This run uses the IHP SG13G2 PDK with a modified .lib file. The gates' delay, capacitance and power values were changed, so the results differ from those of the original IHP SG13G2. The other PDK files (.lef, .gds, wire RC) are unchanged.

[src/rtl/otter_lsu_split.sv]
// Splits word-crossing loads (two aligned reads, merged) and stores (byte writes) for OTTER data port 2.
// Pass-through: 0 extra cycles. Split load: 3 cycles. Split store: n cycles. STALL holds the MEM stage during a split.
module otter_lsu_split #(
   parameter logic [31:0] IO_BASE = 32'h11000000
) (
   input  logic        CLK,
   input  logic        RST_N,
   input  logic        REQ_VALID,
   input  logic        REQ_WE,
   input  logic [31:0] REQ_ADDR,
   input  logic [31:0] REQ_WDATA,
   input  logic [1:0]  REQ_SIZE,
   input  logic        REQ_SIGN,
   output logic        STALL,
   output logic        RSP_VALID,
   output logic [31:0] RSP_DATA,
   output logic [31:0] MEM_ADDR2,
   output logic [31:0] MEM_DIN2,
   output logic        MEM_READ2,
   output logic        MEM_WRITE2,
   output logic [1:0]  MEM_SIZE,
   output logic        MEM_SIGN,
   input  logic [31:0] MEM_DOUT2
);

   typedef enum logic [1:0] {IDLE, LD_HI, LD_FIN, ST_BYTE} state_t;

   state_t      state_q, state_d;
   logic [1:0]  cnt_q, cnt_d;
   logic        pend_q, pend_d;
   logic [31:0] addr_q, addr_d;
   logic [31:0] wdata_q, wdata_d;
   logic        word_q, word_d;
   logic        sign_q, sign_d;
   logic [31:0] lo_q, lo_d;

   logic        req_live;
   logic        crossing;
   logic [63:0] window;
   logic [31:0] win_sh;
   logic [7:0]  st_byte;
   logic [1:0]  last_cnt;

   always_ff @(posedge CLK or negedge RST_N) begin
      if (!RST_N) begin
         state_q <= IDLE;
         cnt_q   <= 2'd0;
         pend_q  <= 1'b0;
         addr_q  <= 32'd0;
         wdata_q <= 32'd0;
         word_q  <= 1'b0;
         sign_q  <= 1'b0;
         lo_q    <= 32'd0;
      end else begin
         state_q <= state_d;
         cnt_q   <= cnt_d;
         pend_q  <= pend_d;
         addr_q  <= addr_d;
         wdata_q <= wdata_d;
         word_q  <= word_d;
         sign_q  <= sign_d;
         lo_q    <= lo_d;
      end
   end

   always_comb begin
      state_d    = state_q;
      cnt_d      = cnt_q;
      pend_d     = 1'b0;
      addr_d     = addr_q;
      wdata_d    = wdata_q;
      word_d     = word_q;
      sign_d     = sign_q;
      lo_d       = lo_q;
      STALL      = 1'b0;
      MEM_ADDR2  = 32'd0;
      MEM_DIN2   = 32'd0;
      MEM_READ2  = 1'b0;
      MEM_WRITE2 = 1'b0;
      MEM_SIZE   = 2'd0;
      MEM_SIGN   = 1'b0;

      req_live = REQ_VALID && (REQ_SIZE != 2'd3);
      crossing = ((REQ_SIZE == 2'd1 && REQ_ADDR[1:0] == 2'd3) ||
                  (REQ_SIZE == 2'd2 && REQ_ADDR[1:0] != 2'd0)) && (REQ_ADDR < IO_BASE);

      // Byte lane written in ST_BYTE; lane 0 is issued directly from IDLE.
      case (cnt_q)
         2'd0:    st_byte = wdata_q[7:0];
         2'd1:    st_byte = wdata_q[15:8];
         2'd2:    st_byte = wdata_q[23:16];
         default: st_byte = wdata_q[31:24];
      endcase
      last_cnt = word_q ? 2'd3 : 2'd1;

      window = {MEM_DOUT2, lo_q};
      win_sh = 32'(window >> {addr_q[1:0], 3'b000});

      case (state_q)
         IDLE: begin
            if (req_live && !crossing) begin
               MEM_ADDR2  = REQ_ADDR;
               MEM_DIN2   = REQ_WDATA;
               MEM_SIZE   = REQ_SIZE;
               MEM_SIGN   = REQ_SIGN;
               MEM_READ2  = !REQ_WE;
               MEM_WRITE2 = REQ_WE;
               pend_d     = !REQ_WE;
            end else if (req_live) begin
               addr_d  = REQ_ADDR;
               wdata_d = REQ_WDATA;
               word_d  = (REQ_SIZE == 2'd2);
               sign_d  = REQ_SIGN;
               STALL   = 1'b1;
               if (REQ_WE) begin
                  MEM_ADDR2  = REQ_ADDR;
                  MEM_DIN2   = {24'd0, REQ_WDATA[7:0]};
                  MEM_WRITE2 = 1'b1;
                  cnt_d      = 2'd1;
                  state_d    = ST_BYTE;
               end else begin
                  MEM_ADDR2 = {REQ_ADDR[31:2], 2'b00};
                  MEM_SIZE  = 2'd2;
                  MEM_READ2 = 1'b1;
                  state_d   = LD_HI;
               end
            end
         end
         LD_HI: begin
            MEM_ADDR2 = {addr_q[31:2] + 30'd1, 2'b00};
            MEM_SIZE  = 2'd2;
            MEM_READ2 = 1'b1;
            lo_d      = MEM_DOUT2;
            STALL     = 1'b1;
            state_d   = LD_FIN;
         end
         LD_FIN: begin
            state_d = IDLE;
         end
         ST_BYTE: begin
            MEM_ADDR2  = addr_q + {30'd0, cnt_q};
            MEM_DIN2   = {24'd0, st_byte};
            MEM_WRITE2 = 1'b1;
            STALL      = (cnt_q != last_cnt);
            if (cnt_q == last_cnt) begin
               cnt_d   = 2'd0;
               state_d = IDLE;
            end else begin
               cnt_d = cnt_q + 2'd1;
            end
         end
         default: state_d = IDLE;
      endcase
   end

   always_comb begin
      RSP_VALID = pend_q || (state_q == LD_FIN);
      RSP_DATA  = 32'd0;
      if (state_q == LD_FIN) begin
         if (word_q)
            RSP_DATA = win_sh;
         else if (sign_q)
            RSP_DATA = {16'd0, win_sh[15:0]};
         else
            RSP_DATA = {{16{win_sh[15]}}, win_sh[15:0]};
      end else if (pend_q) begin
         RSP_DATA = MEM_DOUT2;
      end
   end

endmodule

[config.mk]
export PLATFORM = ihp-sg13g2
export DESIGN_NAME = otter_lsu_split
export DESIGN_NICKNAME = d
export VERILOG_FILES = /design/src/rtl/otter_lsu_split.sv
export SDC_FILE = /design/constraint.sdc
export NUM_CORES = 1
export LEC_CHECK = 0
export ABC_AREA = 1
export BUFFER_PORTS_ARGS = -buffer_cell sg13g2_buf_2
export CAP_MARGIN = 25
export CORE_ASPECT_RATIO = 1.75
export CORE_MARGIN = 25
export CORE_UTILIZATION = 60
export CTS_CLUSTER_SIZE = 5
export DETAILED_ROUTE_END_ITERATION = 7
export LIB_FILES = /design/modified/sg13g2_stdcell_typ_1p20V_25C.lib
export PLACE_DENSITY = 0.95
export SKIP_CTS_REPAIR_TIMING = 1
export SYNTH_ARGS = -nofsm -noshare
export SYNTH_HDL_FRONTEND = slang
export SYNTH_SLANG_ARGS = --single-unit
export TNS_END_PERCENT = 20
[constraint.sdc]
create_clock -name CLK -period 4 [get_ports CLK]
set_input_delay 0.6 -clock CLK [delete_from_list [all_inputs] [get_ports CLK]]
set_output_delay 0.6 -clock CLK [all_outputs]
set_load 0.005 [all_outputs]
[ihp-sg13g2_excerpts/config.mk]
# From ihp-sg13g2/config.mk (excerpt)
# A value set with ?= is a default, which the design's own settings replace.
export DONT_USE_CELLS += \
sg13g2_lgcp_1 \
sg13g2_sighold \
sg13g2_slgcp_1 \
sg13g2_dfrbp_2
export IO_PLACER_V ?= Metal2
export IO_PLACER_H ?= Metal3
export CORE_MARGIN ?= 17.5
export PLACE_DENSITY ?= 0.65
export MIN_ROUTING_LAYER    ?= Metal2
export MAX_ROUTING_LAYER    ?= Metal5
[ihp-sg13g2_excerpts/tech.lef]
# From ihp-sg13g2/lef/sg13g2_tech.lef (excerpt)
LAYER Metal1
  TYPE ROUTING ;
  DIRECTION HORIZONTAL ;
  PITCH 0.42 ;
  WIDTH 0.16 ;
END Metal1
LAYER Metal2
  TYPE ROUTING ;
  DIRECTION VERTICAL ;
  PITCH 0.48 ;
  WIDTH 0.20 ;
END Metal2
LAYER Metal3
  TYPE ROUTING ;
  DIRECTION HORIZONTAL ;
  PITCH 0.42 ;
  WIDTH 0.20 ;
END Metal3
LAYER Metal4
  TYPE ROUTING ;
  DIRECTION VERTICAL ;
  PITCH 0.48 ;
  WIDTH 0.20 ;
END Metal4
LAYER Metal5
  TYPE ROUTING ;
  DIRECTION HORIZONTAL ;
  PITCH 0.42 ;
  WIDTH 0.20 ;
END Metal5
# From ihp-sg13g2/lef/sg13g2_stdcell.lef (excerpt)
SITE CoreSite
  CLASS CORE ;
  SIZE 0.48 BY 3.78 ;
END CoreSite
[ihp-sg13g2_excerpts/setRC.tcl]
# From ihp-sg13g2/setRC.tcl (excerpt)
# kohm/um and pF/um, for estimates until the routed wires are extracted.
set_layer_rc -layer Metal2 -resistance 2.53519E-03 -capacitance 1.69121E-04
set_layer_rc -layer Metal3 -resistance 1.54329E-03 -capacitance 1.82832E-04
set_layer_rc -layer Metal4 -resistance 6.31424E-04 -capacitance 1.66454E-04
set_layer_rc -layer Metal5 -resistance 6.84051E-04 -capacitance 8.57431E-05
set_wire_rc -signal -resistance 2.07259E-03 -capacitance 1.73072E-04
set_wire_rc -clock -resistance 2.48603E-03 -capacitance 1.44812E-04
[ihp-sg13g2_excerpts/modified/cells.lib]
/* modified .lib: these are not the original PDK's values */
/* Excerpt of the modified library that the flow read. It holds, for a selection of cell families,
   the type with the most total area after synthesis of run 1. Some cells of the worst setup path
   after synthesis of run 1 are included. Delay tables are given for some arcs of that path, cut to
   the rows and columns near its slews and loads. The other tables are samples, cut to their first
   index points. Other cells, attributes and tables are omitted. */
/* /design/modified/sg13g2_stdcell_typ_1p20V_25C.lib (modified) */
library (sg13g2_stdcell_typ_1p20V_25C) {
  delay_model : table_lookup;
  capacitive_load_unit (1,pf);
  leakage_power_unit : "1pW";
  time_unit : "1ns";
  voltage_unit : "1V";
  nom_voltage : 1.2;
  power_lut_template (POWER_7x7ds1) {
    variable_1 : input_transition_time;
    variable_2 : total_output_net_capacitance;
  }
  lu_table_template (TIMING_DELAY_7x7ds1) {
    variable_1 : input_net_transition;
    variable_2 : total_output_net_capacitance;
  }
  power_lut_template (passive_POWER_7x1ds1) {
    variable_1 : input_transition_time;
  }
  cell (sg13g2_a21oi_1) {
    area : 9.072;
    cell_leakage_power : 73.2653;
    pin (Y) {
      direction : "output";
      function : "!((A1*A2)+B1)";
      timing () {
        related_pin : "A1";
        timing_sense : negative_unate;
        timing_type : combinational;
        cell_rise (TIMING_DELAY_7x7ds1) {
          index_1 ("0.0186, 0.0966, 0.174");
          index_2 ("0.001, 0.0234");
          values ( \
            "0.0417501, 0.159046", \
            "0.0646565, 0.187934", \
            "0.0771956, 0.212222" \
          );
        }
      }
    }
    pin (A1) {
      direction : "input";
      capacitance : 0.00406879;
    }
    pin (A2) {
      direction : "input";
      capacitance : 0.00411681;
    }
    pin (B1) {
      direction : "input";
      capacitance : 0.00388569;
    }
  }
  cell (sg13g2_and2_1) {
    area : 9.072;
    cell_leakage_power : 97.7031;
    pin (X) {
      direction : "output";
      function : "(A*B)";
      timing () {
        related_pin : "A";
        timing_sense : positive_unate;
        timing_type : combinational;
        cell_rise (TIMING_DELAY_7x7ds1) {
          index_1 ("0.0186, 0.0966");
          index_2 ("0.001, 0.0234");
          values ( \
            "0.0994462, 0.202623", \
            "0.147731, 0.252368" \
          );
        }
      }
    }
    pin (A) {
      direction : "input";
      capacitance : 0.00302565;
    }
    pin (B) {
      direction : "input";
      capacitance : 0.00301798;
    }
  }
  cell (sg13g2_buf_1) {
    area : 7.2576;
    cell_leakage_power : 100.388;
    pin (X) {
      direction : "output";
      function : "A";
    }
    pin (A) {
      direction : "input";
      capacitance : 0.00312348;
    }
  }
  cell (sg13g2_buf_2) {
    area : 9.072;
    pin (X) {
      direction : "output";
      function : "A";
      timing () {
        related_pin : "A";
        timing_sense : positive_unate;
        timing_type : combinational;
        cell_rise (TIMING_DELAY_7x7ds1) {
          index_1 ("0.0966, 0.174, 0.3294");
          index_2 ("0.001, 0.0468");
          values ( \
            "0.144003, 0.253673", \
            "0.181309, 0.293261", \
            "0.2353, 0.353764" \
          );
        }
      }
    }
    pin (A) {
      direction : "input";
      capacitance : 0.00361458;
    }
  }
  cell (sg13g2_dfrbpq_1) {
    area : 48.9888;
    cell_leakage_power : 464.57;
    pin (Q) {
      direction : "output";
      function : "IQ";
      timing () {
        related_pin : "CLK";
        timing_sense : non_unate;
        timing_type : rising_edge;
        cell_rise (TIMING_DELAY_7x7ds1) {
          index_1 ("0.0186, 0.0966");
          index_2 ("0.001, 0.0234");
          values ( \
            "0.192264, 0.272514", \
            "0.238476, 0.319433" \
          );
        }
      }
    }
    pin (CLK) {
      direction : "input";
      capacitance : 0.00268659;
      internal_power () {
        rise_power (passive_POWER_7x1ds1) {
          index_1 ("0.0186, 0.0966, 0.174");
          values ( \
            "0.0104945, 0.0101275, 0.0101526" \
          );
        }
      }
    }
    pin (D) {
      direction : "input";
      capacitance : 0.00137703;
    }
    pin (RESET_B) {
      direction : "input";
      capacitance : 0.00493406;
    }
    ff (IQ,IQN) {
      clear : "RESET_B'";
      clocked_on : "CLK";
      next_state : "D";
    }
  }
  cell (sg13g2_inv_1) {
    area : 5.4432;
    cell_leakage_power : 28.9815;
    pin (Y) {
      direction : "output";
      function : "!(A)";
      timing () {
        related_pin : "A";
        timing_sense : negative_unate;
        timing_type : combinational;
        cell_rise (TIMING_DELAY_7x7ds1) {
          index_1 ("0.0186, 0.0966");
          index_2 ("0.001, 0.0234, 0.039");
          values ( \
            "0.0259115, 0.10697, 0.161453", \
            "0.0501901, 0.160498, 0.217151" \
          );
        }
      }
    }
    pin (A) {
      direction : "input";
      capacitance : 0.00389973;
    }
  }
  cell (sg13g2_mux2_1) {
    area : 18.144;
    cell_leakage_power : 133.023;
    pin (X) {
      direction : "output";
      function : "(!S*A0)+(S*A1)";
      timing () {
        related_pin : "A0";
        timing_sense : positive_unate;
        timing_type : combinational;
        cell_rise (TIMING_DELAY_7x7ds1) {
          index_1 ("0.0186, 0.0966, 0.174");
          index_2 ("0.001, 0.0234, 0.039");
          values ( \
            "0.117421, 0.222382, 0.288357", \
            "0.170204, 0.27566, 0.341778", \
            "0.206123, 0.312905, 0.379236" \
          );
        }
      }
    }
    pin (A0) {
      direction : "input";
      capacitance : 0.00367033;
    }
    pin (A1) {
      direction : "input";
      capacitance : 0.00380769;
    }
    pin (S) {
      direction : "input";
      capacitance : 0.00666641;
    }
  }
  cell (sg13g2_nand2_1) {
    area : 7.2576;
    cell_leakage_power : 63.3716;
    pin (Y) {
      direction : "output";
      function : "!(A*B)";
      timing () {
        related_pin : "A";
        timing_sense : negative_unate;
        timing_type : combinational;
        cell_fall (TIMING_DELAY_7x7ds1) {
          index_1 ("0.0186, 0.0966, 0.174, 0.3294");
          index_2 ("0.001, 0.0234");
          values ( \
            "0.0331642, 0.136556", \
            "0.0582243, 0.182159", \
            "0.07235, 0.221318", \
            "0.0916674, 0.282871" \
          );
        }
      }
      internal_power () {
        related_pin : "B";
        rise_power (POWER_7x7ds1) {
          index_1 ("0.0186, 0.0966, 0.174");
          index_2 ("0.001, 0.0234");
          values ( \
            "0.00209078, 0.00224892", \
            "0.00192727, 0.00210301", \
            "0.00205197, 0.00203692" \
          );
        }
      }
    }
    pin (A) {
      direction : "input";
      capacitance : 0.00349198;
    }
    pin (B) {
      direction : "input";
      capacitance : 0.00360353;
    }
  }
  cell (sg13g2_nand2_2) {
    area : 10.8864;
    pin (Y) {
      direction : "output";
      function : "!(A*B)";
      timing () {
        related_pin : "A";
        timing_sense : negative_unate;
        timing_type : combinational;
        cell_fall (TIMING_DELAY_7x7ds1) {
          index_1 ("0.0186, 0.0966, 0.174");
          index_2 ("0.001, 0.0468");
          values ( \
            "0.0305349, 0.141336", \
            "0.0535306, 0.186874", \
            "0.0665053, 0.226427" \
          );
        }
      }
    }
    pin (A) {
      direction : "input";
      capacitance : 0.00676586;
    }
    pin (B) {
      direction : "input";
      capacitance : 0.00691289;
    }
  }
  cell (sg13g2_nor2_1) {
    area : 7.2576;
    cell_leakage_power : 49.7541;
    pin (Y) {
      direction : "output";
      function : "!(A+B)";
      timing () {
        related_pin : "A";
        timing_sense : negative_unate;
        timing_type : combinational;
        cell_rise (TIMING_DELAY_7x7ds1) {
          index_1 ("0.0186, 0.0966, 0.174");
          index_2 ("0.001, 0.0234");
          values ( \
            "0.0562102, 0.231709", \
            "0.0879182, 0.273414", \
            "0.105147, 0.309803" \
          );
        }
      }
    }
    pin (A) {
      direction : "input";
      capacitance : 0.00395288;
    }
    pin (B) {
      direction : "input";
      capacitance : 0.00379478;
    }
  }
  cell (sg13g2_o21ai_1) {
    area : 9.072;
    cell_leakage_power : 64.5864;
    pin (Y) {
      direction : "output";
      function : "!((A1+A2)*B1)";
      timing () {
        related_pin : "A1";
        timing_sense : negative_unate;
        timing_type : combinational;
        cell_rise (TIMING_DELAY_7x7ds1) {
          index_1 ("0.0186, 0.0966, 0.174");
          index_2 ("0.001, 0.0234, 0.039");
          values ( \
            "0.0935781, 0.313078, 0.463378", \
            "0.133488, 0.358445, 0.509141", \
            "0.159438, 0.397271, 0.548519" \
          );
        }
      }
      internal_power () {
        related_pin : "B1";
        rise_power (POWER_7x7ds1) {
          index_1 ("0.0186, 0.0966");
          index_2 ("0.001, 0.0234, 0.039");
          values ( \
            "0.00131187, 0.00170969, 0.00170378", \
            "0.00119306, 0.00152686, 0.00155704" \
          );
        }
      }
    }
    pin (A1) {
      direction : "input";
      capacitance : 0.00451788;
    }
    pin (A2) {
      direction : "input";
      capacitance : 0.0044764;
    }
    pin (B1) {
      direction : "input";
      capacitance : 0.0043009;
    }
  }
  cell (sg13g2_or3_1) {
    area : 12.7008;
    cell_leakage_power : 74.373;
    pin (X) {
      direction : "output";
      function : "(A+B+C)";
      timing () {
        related_pin : "A";
        timing_sense : positive_unate;
        timing_type : combinational;
        cell_rise (TIMING_DELAY_7x7ds1) {
          index_1 ("0.0186, 0.0966, 0.174");
          index_2 ("0.001, 0.0234, 0.039");
          values ( \
            "0.0865056, 0.177144, 0.235715", \
            "0.141292, 0.232459, 0.290977", \
            "0.17854, 0.27117, 0.329637" \
          );
        }
      }
    }
    pin (A) {
      direction : "input";
      capacitance : 0.00308713;
    }
    pin (B) {
      direction : "input";
      capacitance : 0.00300788;
    }
    pin (C) {
      direction : "input";
      capacitance : 0.00285967;
    }
  }
  cell (sg13g2_xnor2_1) {
    area : 14.5152;
    cell_leakage_power : 99.3312;
    pin (Y) {
      direction : "output";
      function : "!(A^B)";
      timing () {
        related_pin : "A";
        timing_sense : non_unate;
        timing_type : combinational;
        cell_rise (TIMING_DELAY_7x7ds1) {
          index_1 ("0.0186, 0.0966, 0.174");
          index_2 ("0.001, 0.0234");
          values ( \
            "0.0805062, 0.275894", \
            "0.121268, 0.323503", \
            "0.14659, 0.364623" \
          );
        }
      }
    }
    pin (A) {
      direction : "input";
      capacitance : 0.00573423;
    }
    pin (B) {
      direction : "input";
      capacitance : 0.00519008;
    }
  }
}
# results with the modified .lib
# After elaboration in Yosys (flattened, before gate mapping)
# Cells that the tools add are included.
# op_classes
mux,43
n_mul,0
eq_ne,15
div_mod_pow,0
order_cmp,1
bitwise,1
n_addsub,3
n_shift,1
n_reduce_logical,16
# ops
cell,count
two-way mux 32 bit,7
one-hot mux 32 bit (3 select lines),1
one-hot mux 32 bit (2 select lines),1
>> shifter 64 x 5 -> 32 bit,1
adder 32 x 2 -> 32 bit,1
less-than comparator 32 x 29 -> 1 bit (second input constant),1
adder 30 x 1 -> 30 bit (second input constant),1
two-way mux 2 bit,13
one-hot mux 8 bit (3 select lines),1
two-way mux 8 bit,2
two-way mux 1 bit,12
equality test 2 bit (second input constant),5
inequality test 2 bit (second input constant),5
one-hot mux 2 bit (2 select lines),2
one-hot mux 2 bit (4 select lines),1
equality test 2 x 1 -> 1 bit (second input constant),3
AND reduction 3 bit,2
logical AND 1 bit,5
zero test 2 bit,2
one-hot mux 1 bit (2 select lines),2
AND reduction 4 bit,1
nonzero test 2 bit,2
one-hot mux 1 bit (3 select lines),1
adder 2 x 1 -> 2 bit (second input constant),1
5 further kinds,7
# word_totals
latchBits,0
word_cells,88
in_bits,103
reg_bits,103
mem_bits_rw,0
n_memories,0
output_inout_bits,103
mem_bits_ro,0

# Logic depth before layout (Yosys ltp)
# Gate-level depths: netlist of run 1.
# depth
depth_word,8
mapped_depth,11
mapped_depth_nobuf,10

# Least setup slack after synthesis of run 1
# No wires, ideal clock.
# synth_path
path_kind,in2out
start,in REQ_SIZE[1]
end,out MEM_DIN2[11]
cell_stages,9
setup_slack_ns,1.658
t_required_ns,3.400
path_buffers,1
arrival_ns,1.742
path_cell_list,nand2_1 and2_1 nand2_2 inv_4 nand2_1 inv_1 buf_2 nand2_1 inv_1
# synth_between
elab_chain_len,8
word_cells_on_any_way,12
classes_between,eq/ne (3); mux (2); reduce/logical (7)
# synth_rtl
element,line,source
from (decl),12,"input logic [1:0] REQ_SIZE,"
equality test 2 x 1 -> 1 bit / equality test 2 bit (equally long branches),"84, 85",
"logical AND 1 bit, on equally long branches","84, 85",
logical OR 1 bit,84,crossing = ((REQ_SIZE == 2'd1 && REQ_ADDR[1:0] == 2'd3) ||
logical AND 1 bit,85,(REQ_SIZE == 2'd2 && REQ_ADDR[1:0] != 2'd0)) && (REQ_ADDR < IO_BASE);
zero test 1 bit,101,if (req_live && !crossing) begin
logical AND 1 bit *,101,
two-way mux 32 bit *,101,
one-hot mux 32 bit (2 select lines) *,99,case (state_q)
to (decl),18,"output logic [31:0] MEM_DIN2,"
# Mark *: on every way between the ends. The rest lies on a longest branch, timed or not.

# Worst setup path after layout of run 1
# layout_path
start,reg addr_q[0]
end,out RSP_DATA[28]
# layout_between
elab_chain_len,4
# layout_rtl
element,line,source
from (decl),31,"logic [31:0] addr_q, addr_d;"
from (signal assigned),58,addr_q <= addr_d;
>> shifter 64 x 5 -> 32 bit *,97,"win_sh = 32'(window >> {addr_q[1:0], 3'b000});"
two-way mux 32 bit,162,else if (sign_q)
two-way mux 32 bit *,160,if (word_q)
two-way mux 32 bit *,159,if (state_q == LD_FIN) begin
to (decl),16,"output logic [31:0] RSP_DATA,"
# Marked as above.

# Use of the excerpt's cells after synthesis of run 1
# synth_cells_by_type
cell,count,area_um2
dfrbpq_1,103,5045.8
nand2_1,310,2249.9
o21ai_1,136,1233.8
inv_1,166,903.6
a21oi_1,85,771.1
buf_1,43,312.1
nor2_1,43,312.1
mux2_1,16,290.3
buf_2,12,108.9
nand2_2,6,65.3
xnor2_1,2,29.0
or3_1,1,12.7
and2_1,1,9.1
other types (17),195,1981.7
total,1119,13325.3

# Slew, load and delay along the worst setup path after synthesis of run 1
# No wires, ideal clock.
# synth_path_start
path_kind,in2out
input_arrival_ns,0.6000
# synth_arcs
cell,arc,edges,input_transition_ns,output_load_pF,arc_delay_ns,out_arrival_ns
nand2_1,B->Y,fall->rise,0.0000,0.0068,0.0393,0.6393
and2_1,A->X,rise->rise,0.0408,0.0106,0.1577,0.7970
nand2_2,A->Y,rise->fall,0.0846,0.0403,0.1615,0.9585
inv_4,A->Y,fall->rise,0.1534,0.0351,0.0990,1.0575
nand2_1,B->Y,rise->fall,0.0814,0.0110,0.1108,1.1683
inv_1,A->Y,fall->rise,0.0926,0.0286,0.1766,1.3449
buf_2,A->X,rise->rise,0.1626,0.0354,0.2597,1.6047
nand2_1,A->Y,rise->fall,0.1305,0.0038,0.0814,1.6861
inv_1,A->Y,fall->rise,0.0596,0.0050,0.0559,1.7420
# synth_path_end
arrival_ns,1.7420
t_required_ns,3.4000
setup_slack_ns,1.6580

# results with the modified .lib
==> results.yml, run 1 <==
worst_hold_path:
  hold_class: "in -> reg"
  holdCritStartpoint: "REQ_WDATA[17]"
  min_to: "wdata_q[17]"
  holdPathStages: 3
worst_setup_path:
  path_max_fanout: 8
  rr_startpoint: "state_q[1]"
  cp.arrival_ns: 2.86
  worstRegToRegCells: 8
  start_kind: "register"
  end_kind: "output pin"
  crit_required_ns: 3.40
  slowest_stage: "buf_1"
  crit_path_max_incr_delay_ns: 0.32
  crit_start: "addr_q[0]"
  path_cells: "buf_1 -> buf_2 -> buf_1 -> buf_1 -> o21ai_1 -> o21ai_1 -> nand2_1 -> a22oi_1 -> buf_2"
  worst-setup-path-type: "reg -> out"
  r2r_end: "lo_q[20]"
  crit_top_cell: "buf_1"
  reg2reg_slack_ns: 1.54
place:
  post-place-cells: 1363
  portBuffers: 205
  dp_slack_ns: 1.05
  place_hpwl_um: 30200
  gp_congestion: 0.613
  postPlaceCellArea_mm2: 0.0154
die:
  io_pins: 206
  tap_cells: 0
  initial_core_util: 0.618
  die-area_mm2: 0.0402
  rows: 51
  die_width_um: 163
  die_y_um: 247
  coreArea_mm2: 0.0216
route:
  finalWirelength_um: 36900
  via_count: 8747
  routedWlPerCell_um: 26.6
  routed_via_density: 6.30
  drcViolationCount: 0
  drtIter0Drc: 906
  first_pass_iters: 5
  ant_nets: 0
synthesis:
  ys_warn_count: 1
  seq_area_frac_synth: 0.379
  synthSimpleGateAreaFrac: 0.293
  synth_xor_area_frac: 0.00327
  synth_comb_area_leader: "simple AND/OR/NAND/NOR gates"
  synth_fp_nets: 1222
  synth_area_per_cell_um2: 11.9
  ys_ff_latch: 103
  syn_area_mm2: 0.0133
  ys_types: 30
  syn-instance-count: 1119
  synthMuxAreaShare: 0.0218
  synth_compound_area_frac: 0.194
clock_tree:
  clockBufferDepth: 2
  root_buffer: "buf_8"
  clk_pin_slew_ns: 0.06
  clock_latency_ns: 0.59
  cts_tree: "done"
  cts.sinks: 103
  htree_levels: 4
  cts_made_buffers: 17
sta:
  setup_violations: 0
  max-slew-margin-rel: 0.771
  rsz0062_at_grt: "false"
  hold_viol: 0
  finalCritPeriodShare: 0.866
  fin_crit_ns: 3.46
  drv_fanout: 1
  max_freq_ghz: 0.289
  final.setup_skew_ns: 0.0353
  worst_pin_slew_ns: 0.574
  drv_slew: 0
  setup_ws_ns: 0.535
  fin_tns_setup_ns: 0
outcome:
  run_status: "finished, violations left"
  violations: "fanout limit"
pwr:
  leakagePower_nw: 304
  finalPower_mw: 3.05
  p_per_area_mw_per_mm2: 188
  ir_drop_v: 0.00393
run:
  maxCapViolations: 0
cells_and_area:
  final_area_mm2: 0.0162
  area_growth_pct: 21.7
  mostFrequentLayoutCells: "nand2_1 (310), buf_2 (207), inv_1 (166)"
  stdcell_count: 1389
  nNetsFinal: 1485
  final_common_cell: "nand2_1"
  diodes: 0
  drive_above_1_share: 0.176
global_routing:
  grtUsageTotal: 0.122
  antenna_found_initial: 0
  grt_max_degree: 17
  grt_pass1_vias: 8084
  grt_pass1_wl_um: 55400
  grt_overflow: 0
-- cells by family after synthesis --
| group | after synthesis |
|---|---|
| and+or+nand+nor | 494 |
| AOI/OAI and AO/OA | 272 |
| buffers and inverters | 231 |
| DFF | 103 |
| muxes | 16 |
| xor gates and xnor gates | 3 |
-- stage by stage --
stage	hold slack (ns)	util
floorplan	0.351	-
global placement	0.363	0.714
detailed placement	0.369	0.714
CTS	0.260	0.752
global route	0.198	0.752
finish	0.280	0.752
-- cell usage after synthesis (all sizes together) --
master | n | share of area
a21oi | 86 | 0.059
o21ai | 136 | 0.093
nand2b | 48 | 0.033
dfrbpq | 103 | 0.38
xnor2 | 2 | 0.0022
nand3 | 44 | 0.030
a21o | 12 | 0.011
or3 | 1 | 0.00095
inv | 170 | 0.070
nor2b | 11 | 0.0078
buf | 61 | 0.039
xor2 | 1 | 0.0011
nor2 | 49 | 0.028
nand2 | 316 | 0.17
nand3b | 3 | 0.0029
a22oi | 38 | 0.031
and2 | 1 | 0.00068
nand4 | 9 | 0.0074
mux2 | 16 | 0.022
nor3 | 12 | 0.0082
-- metal layers --
| layer | wire, µm | vias up | track usage | share of wire |
|---|---|---|---|---|
| Metal1 | - | 4195 | - | - |
| Metal5 | 24 | - | 0 | 0.00065 |
| Metal3 | 16100 | 611 | 0.181 | 0.44 |
| Metal2 | 16500 | 3934 | 0.308 | 0.45 |
| Metal4 | 4330 | 7 | 0.0131 | 0.12 |
-- worst max-delay path by stage --
stage | end | slack, ns | cells past startpoint
floorplan | MEM_DIN2[11] | 1.66 | 9
global placement | MEM_ADDR2[29] | 1.06 | 12
detailed placement | MEM_ADDR2[29] | 1.05 | 12
CTS | RSP_DATA[27] | 0.52 | 9
global route | RSP_DATA[28] | 0.25 | 9
finish | RSP_DATA[28] | 0.54 | 9
-- cell type report --
cell class / count / area [µm²]
Timing Repair Buffer: 305 / 2590
Clock buffer: 26 / 815
Multi-Input combinational cell: 785 / 6830
Inverter: 170 / 936
Sequential cell: 103 / 5050
Fill cell: 991 / 5350
-- state kept, by name, indices dropped and copies added, names as in the netlist --
register,count
addr_q,32
cnt_q,2
lo_q,32
pend_q,1
sign_q,1
state_q,2
wdata_q,32
word_q,1
-- critical path, delay by kind of cell, from the launching register on --
family          cells  cell delay [ns]
buf+inv             5             1.36
compound gates      3             0.49
flops               1             0.31
simple gates        1             0.10
-- power breakdown --
part	internal [mW]	switching, mW
sequential	1.52	0.109
clock	0.449	0.344
combinational	0.212	0.418
total	2.18	0.871
Note: power is estimated with default switching activity, not from simulation.
==> run 2: changes to the inputs <==
--- a/config.mk
+++ b/config.mk
@@ -13,9 +13,11 @@
 export CORE_UTILIZATION = 60
 export CTS_CLUSTER_SIZE = 5
 export DETAILED_ROUTE_END_ITERATION = 7
+export HOLD_SLACK_MARGIN = 0.1
 export LIB_FILES = /design/modified/sg13g2_stdcell_typ_1p20V_25C.lib
 export PLACE_DENSITY = 0.95
 export SKIP_CTS_REPAIR_TIMING = 1
+export SLEW_MARGIN = 20
 export SYNTH_ARGS = -nofsm -noshare
 export SYNTH_HDL_FRONTEND = slang
 export SYNTH_SLANG_ARGS = --single-unit
==> constraint.sdc (replaced) <==
create_clock -name CLK -period 4 [get_ports CLK]
set_input_delay 0.6 -clock CLK [delete_from_list [all_inputs] [get_ports CLK]]
set_output_delay 0.6 -clock CLK [all_outputs]
set_load 0.01 [all_outputs]
# results with the modified .lib
==> results.yml, run 2 (synthesized netlist as in run 1, its figures left out) <==
die:
  die_y_um: 247
  initial_core_util: 0.618
  coreArea_mm2: 0.0216
  die-area_mm2: 0.0402
  io_pins: 206
  die_width_um: 163
  tap_cells: 0
  rows: 51
sta:
  fin_tns_setup_ns: 0
  setup_violations: 0
  hold_viol: 0
  finalCritPeriodShare: 0.882
  max_freq_ghz: 0.283
  worst_pin_slew_ns: 0.540
  max-slew-margin-rel: 0.785
  final.setup_skew_ns: 0.00948
  drv_fanout: 1
  rsz0062_at_grt: "false"
  fin_crit_ns: 3.53
  setup_ws_ns: 0.471
  drv_slew: 0
route:
  metal2Wirelength_um: 17300
  first_pass_iters: 7
  finalWirelength_um: 36800
  ant_nets: 0
  drtIter0Drc: 805
  dr_wl_metal3_um: 16000
  wl_metal4_um: 3540
  drcViolationCount: 0
  routedWlPerCell_um: 26.5
  via_count: 8729
  routed_via_density: 6.28
cells_and_area:
  fill_cells: 949
  stdcell_count: 1389
  drive_above_1_share: 0.176
  nNetsFinal: 1485
  area_growth_pct: 21.7
  top_regs: "addr_q x32, lo_q x32, wdata_q x32"
  diodes: 0
  mostFrequentLayoutCells: "nand2_1 (310), buf_2 (207), inv_1 (166)"
  final_common_cell: "nand2_1"
worst_hold_path:
  hold_class: "in -> reg"
  holdCritStartpoint: "REQ_WE"
  holdPathStages: 2
  min_to: "pend_q"
worst_setup_path:
  crit_start: "addr_q[0]"
  start_kind: "register"
  worstRegToRegCells: 9
  cp.arrival_ns: 2.93
  crit_top_cell: "buf_1"
  crit_path_max_incr_delay_ns: 0.33
  end_kind: "output pin"
  r2r_end: "lo_q[21]"
  worst-setup-path-type: "reg -> out"
  path_cells: "buf_1 -> buf_1 -> buf_1 -> buf_1 -> a21oi_1 -> o21ai_1 -> o21ai_1 -> nand2_1 -> a22oi_1 -> buf_2"
  crit_required_ns: 3.40
  rr_startpoint: "state_q[1]"
  path_max_fanout: 7
  reg2reg_slack_ns: 1.29
  slowest_stage: "buf_1"
pwr:
  swShare: 0.288
  power_frac_clock: 0.258
  leakagePower_nw: 310
  internal_power_mw: 2.18
  ir_drop_v: 0.00675
  switchingPower_mw: 0.882
  seq_power_share: 0.531
  p_per_area_mw_per_mm2: 189
  power.share.combinational: 0.211
run:
  maxCapViolations: 0
clock_tree:
  clockBufferDepth: 2
  clock_latency_ns: 0.57
  htree_levels: 4
  cts_tree: "done"
  cts.sinks: 103
  root_buffer: "buf_8"
  cts_made_buffers: 17
  clk_pin_slew_ns: 0.06
outcome:
  violations: "fanout limit"
  run_status: "finished, violations left"
global_routing:
  grt_pass1_vias: 7929
  grt_pass1_wl_um: 54900
  grt_overflow: 0
  grtUsageTotal: 0.121
  antenna_found_initial: 0
  grt_max_degree: 17
place:
  dp_slack_ns: 0.796
  post-place-cells: 1363
  place_hpwl_um: 29800
  portBuffers: 205
  gp_congestion: 0.605
[run 2: per-layer routing]
metal,share of wire,track usage
Metal5,0.0023,0
Metal4,0.096,0.00701
Metal3,0.43,0.179
Metal2,0.47,0.312
[run 2: cell type report]
cell class,count,area (µm²),share of cell area
inverter,170,936,0.0577
timing repair buffer,305,2590,0.160
sequential,103,5050,0.311
multi-input combinational,785,6830,0.421
clock buffer,26,815,0.0502
[run 2: worst max-delay path by stage]
stage / depth (start not counted) / to / slack (ns)
4_1_cts: 10 / RSP_DATA[28] / 0.50
5_1_grt: 9 / RSP_DATA[28] / 0.30
3_5_place_dp: 11 / MEM_ADDR2[21] / 0.80
6_report: 10 / RSP_DATA[28] / 0.47
3_3_place_gp: 11 / MEM_ADDR2[21] / 0.89
2_1_floorplan: 9 / MEM_DIN2[11] / 1.64
[run 2: power by group through the flow]
stage | Sequential (mW) | Clock (mW) | Combinational [mW]
6_report | 1.63 | 0.790 | 0.646
5_1_grt | 1.64 | 0.835 | 0.707
3_5_place_dp | 1.64 | 0 | 0.626
4_1_cts | 1.63 | 0.799 | 0.635
3_3_place_gp | 1.64 | 0 | 0.611
2_1_floorplan | 1.61 | 0 | 0.432
[run 2: metrics by stage]
step / utilization / total power [mW] / hold slack (ns) / area, µm²
3_3_place_gp: 0.714 / 2.25 / 0.362 / 15400
6_report: 0.752 / 3.06 / 0.282 / 16200
5_1_grt: 0.752 / 3.18 / 0.250 / 16200
2_1_floorplan: - / 2.04 / 0.351 / 13300
3_5_place_dp: 0.714 / 2.27 / 0.370 / 15400
4_1_cts: 0.752 / 3.06 / 0.264 / 16200
[run 2: worst max-delay path, delay by kind of cell (launching register included)]
family	cells	cell delay, ns
DFF	1	0.29
AOI/OAI and AO/OA	4	0.58
buffers and inverters	5	1.40
and+or+nand+nor	1	0.09
==> run 3: changes to the inputs <==
--- a/config.mk
+++ b/config.mk
@@ -8,14 +8,16 @@
 export ABC_AREA = 1
 export BUFFER_PORTS_ARGS = -buffer_cell sg13g2_buf_2
 export CAP_MARGIN = 25
+export CELL_PAD_IN_SITES_DETAIL_PLACEMENT = 1
+export CELL_PAD_IN_SITES_GLOBAL_PLACEMENT = 2
 export CORE_ASPECT_RATIO = 1.75
 export CORE_MARGIN = 25
-export CORE_UTILIZATION = 60
+export CORE_UTILIZATION = 29
 export CTS_CLUSTER_SIZE = 5
 export DETAILED_ROUTE_END_ITERATION = 7
 export HOLD_SLACK_MARGIN = 0.1
 export LIB_FILES = /design/modified/sg13g2_stdcell_typ_1p20V_25C.lib
-export PLACE_DENSITY = 0.95
+export PLACE_DENSITY = 0.86
 export SKIP_CTS_REPAIR_TIMING = 1
 export SLEW_MARGIN = 20
 export SYNTH_ARGS = -nofsm -noshare
==> constraint.sdc (replaced) <==
create_clock -name CLK -period 3.2 [get_ports CLK]
set_input_delay 0.48 -clock CLK [delete_from_list [all_inputs] [get_ports CLK]]
set_output_delay 0.48 -clock CLK [all_outputs]
set_load 0.01 [all_outputs]
# results with the modified .lib
==> results.yml, run 3 (synthesized netlist as in run 1, its figures left out) <==
cells_and_area:
  register_area_mm2: 0.00505
  final_common_cell: "nand2_1"
  multi_input_area_mm2: 0.00683
  stdcell_count: 1400
  nNetsFinal: 1495
  drive_above_1_share: 0.182
  final_area_mm2: 0.0163
  final_core_util: 0.362
  top_regs: "addr_q x32, lo_q x32, wdata_q x32"
  area_growth_pct: 22.6
  fill_cells: 3520
  mostFrequentLayoutCells: "nand2_1 (310), buf_2 (215), inv_1 (165)"
global_routing:
  grt_pass1_wl_um: 64300
  grtUsageTotal: 0.0810
  grt_overflow: 0
  grt_max_degree: 17
  antenna_found_initial: 0
  grt_pass1_vias: 8700
worst_hold_path:
  hold_class: "in -> reg"
  min_to: "wdata_q[0]"
  holdPathStages: 3
  holdCritStartpoint: "REQ_WDATA[0]"
sta:
  drv_slew: 0
  drv_fanout: 2
  rsz0062_at_grt: "false"
  max_freq_ghz: 0.340
  finalCritPeriodShare: 0.919
  fin_tns_setup_ns: 0
  hold_viol: 0
  max-slew-margin-rel: 0.754
  worst_pin_slew_ns: 0.616
  fin_crit_ns: 2.94
  final.setup_skew_ns: 0.0108
  setup_violations: 0
worst_setup_path:
  crit_required_ns: 2.72
  reg2reg_slack_ns: 1.09
  start_kind: "register"
  worstRegToRegCells: 8
  path_max_fanout: 8
  worst-setup-path-type: "reg -> out"
  r2r_end: "addr_q[21]"
  end_kind: "output pin"
  cp.arrival_ns: 2.46
  rr_startpoint: "state_q[0]"
place:
  place_hpwl_um: 37600
  gp_congestion: 0.543
  post-place-cells: 1371
  postPlaceCellArea_mm2: 0.0155
  portBuffers: 205
clock_tree:
  clockBufferDepth: 2
  clock_latency_ns: 0.42
  cts.sinks: 103
  root_buffer: "buf_16"
  clk_pin_slew_ns: 0.05
  htree_levels: 4
  cts_made_buffers: 17
  cts_tree: "done"
route:
  finalWirelength_um: 43800
  first_pass_iters: 5
  routed_via_density: 5.97
  ant_nets: 0
  drtIter0Drc: 458
  metal2Wirelength_um: 24700
  via_count: 8353
  routedWlPerCell_um: 31.3
  drcViolationCount: 0
  dr_wl_metal3_um: 17700
  wl_metal4_um: 1460
pwr:
  ir_drop_v: 0.00474
  leakagePower_nw: 1070
  p_per_area_mw_per_mm2: 238
  finalPower_mw: 3.88
die:
  coreArea_mm2: 0.0451
  tap_cells: 0
  die-area_mm2: 0.0707
  die_width_um: 212
  io_pins: 206
  initial_core_util: 0.295
  die_y_um: 334
  rows: 74
run:
  maxCapViolations: 0
outcome:
  violations: "fanout limit"
  run_status: "finished, violations left"
-- run 3: cell count changes in the layout (fill, tap and decap cells not counted), sizes merged --
cell / previous run / this run
antennanp: 0 / 1
buf: 331 / 341
-- run 3: layout make-up --
type,instances,share of cell area
Multi-Input combinational cell,785,0.418
Timing Repair Buffer,315,0.164
Inverter,170,0.0576
Sequential cell,103,0.309
Clock buffer,26,0.0512
Antenna cell,1,0.000333
-- run 3: worst max path at each step --
| stage | startpoint | endpoint |
|---|---|---|
| floorplan | REQ_SIZE[1] | MEM_DIN2[11] |
| global placement | REQ_ADDR[30] | MEM_ADDR2[0] |
| detailed placement | REQ_ADDR[30] | MEM_ADDR2[0] |
| CTS | addr_q[0] | RSP_DATA[17] |
| global route | addr_q[2] | MEM_ADDR2[22] |
| finish | addr_q[0] | RSP_DATA[17] |
-- run 3: routing by layer --
metal   track usage  vias up  share of wire
Metal1            -     4219              -
Metal2        0.218     3951           0.56
Metal3        0.115      181           0.40
Metal4      0.00172        2          0.033
Metal5            0        -       0.000046
-- run 3: worst max-delay path: stages, from the launching register on --
cell and delay (ns):
dfrbpq_1 0.29, buf_1 0.36, buf_2 0.34, buf_2 0.29
a21oi_1 0.13, o21ai_1 0.10, o21ai_1 0.20, nand2_1 0.09
a22oi_1 0.07, buf_2 0.18
-- run 3: metrics by stage --
| stage | hold slack (ns) | setup slack [ns] |
|---|---|---|
| finish | 0.331 | 0.261 |
| floorplan | 0.351 | 1.08 |
| global placement | 0.365 | 0.423 |
| detailed placement | 0.372 | 0.364 |
| CTS | 0.284 | 0.00718 |
| global route | 0.296 | 0.00198 |
-- run 3: report_power, final --
part	switching (mW)	internal, mW
clock network	0.448	0.557
logic	0.565	0.271
registers	0.141	1.90
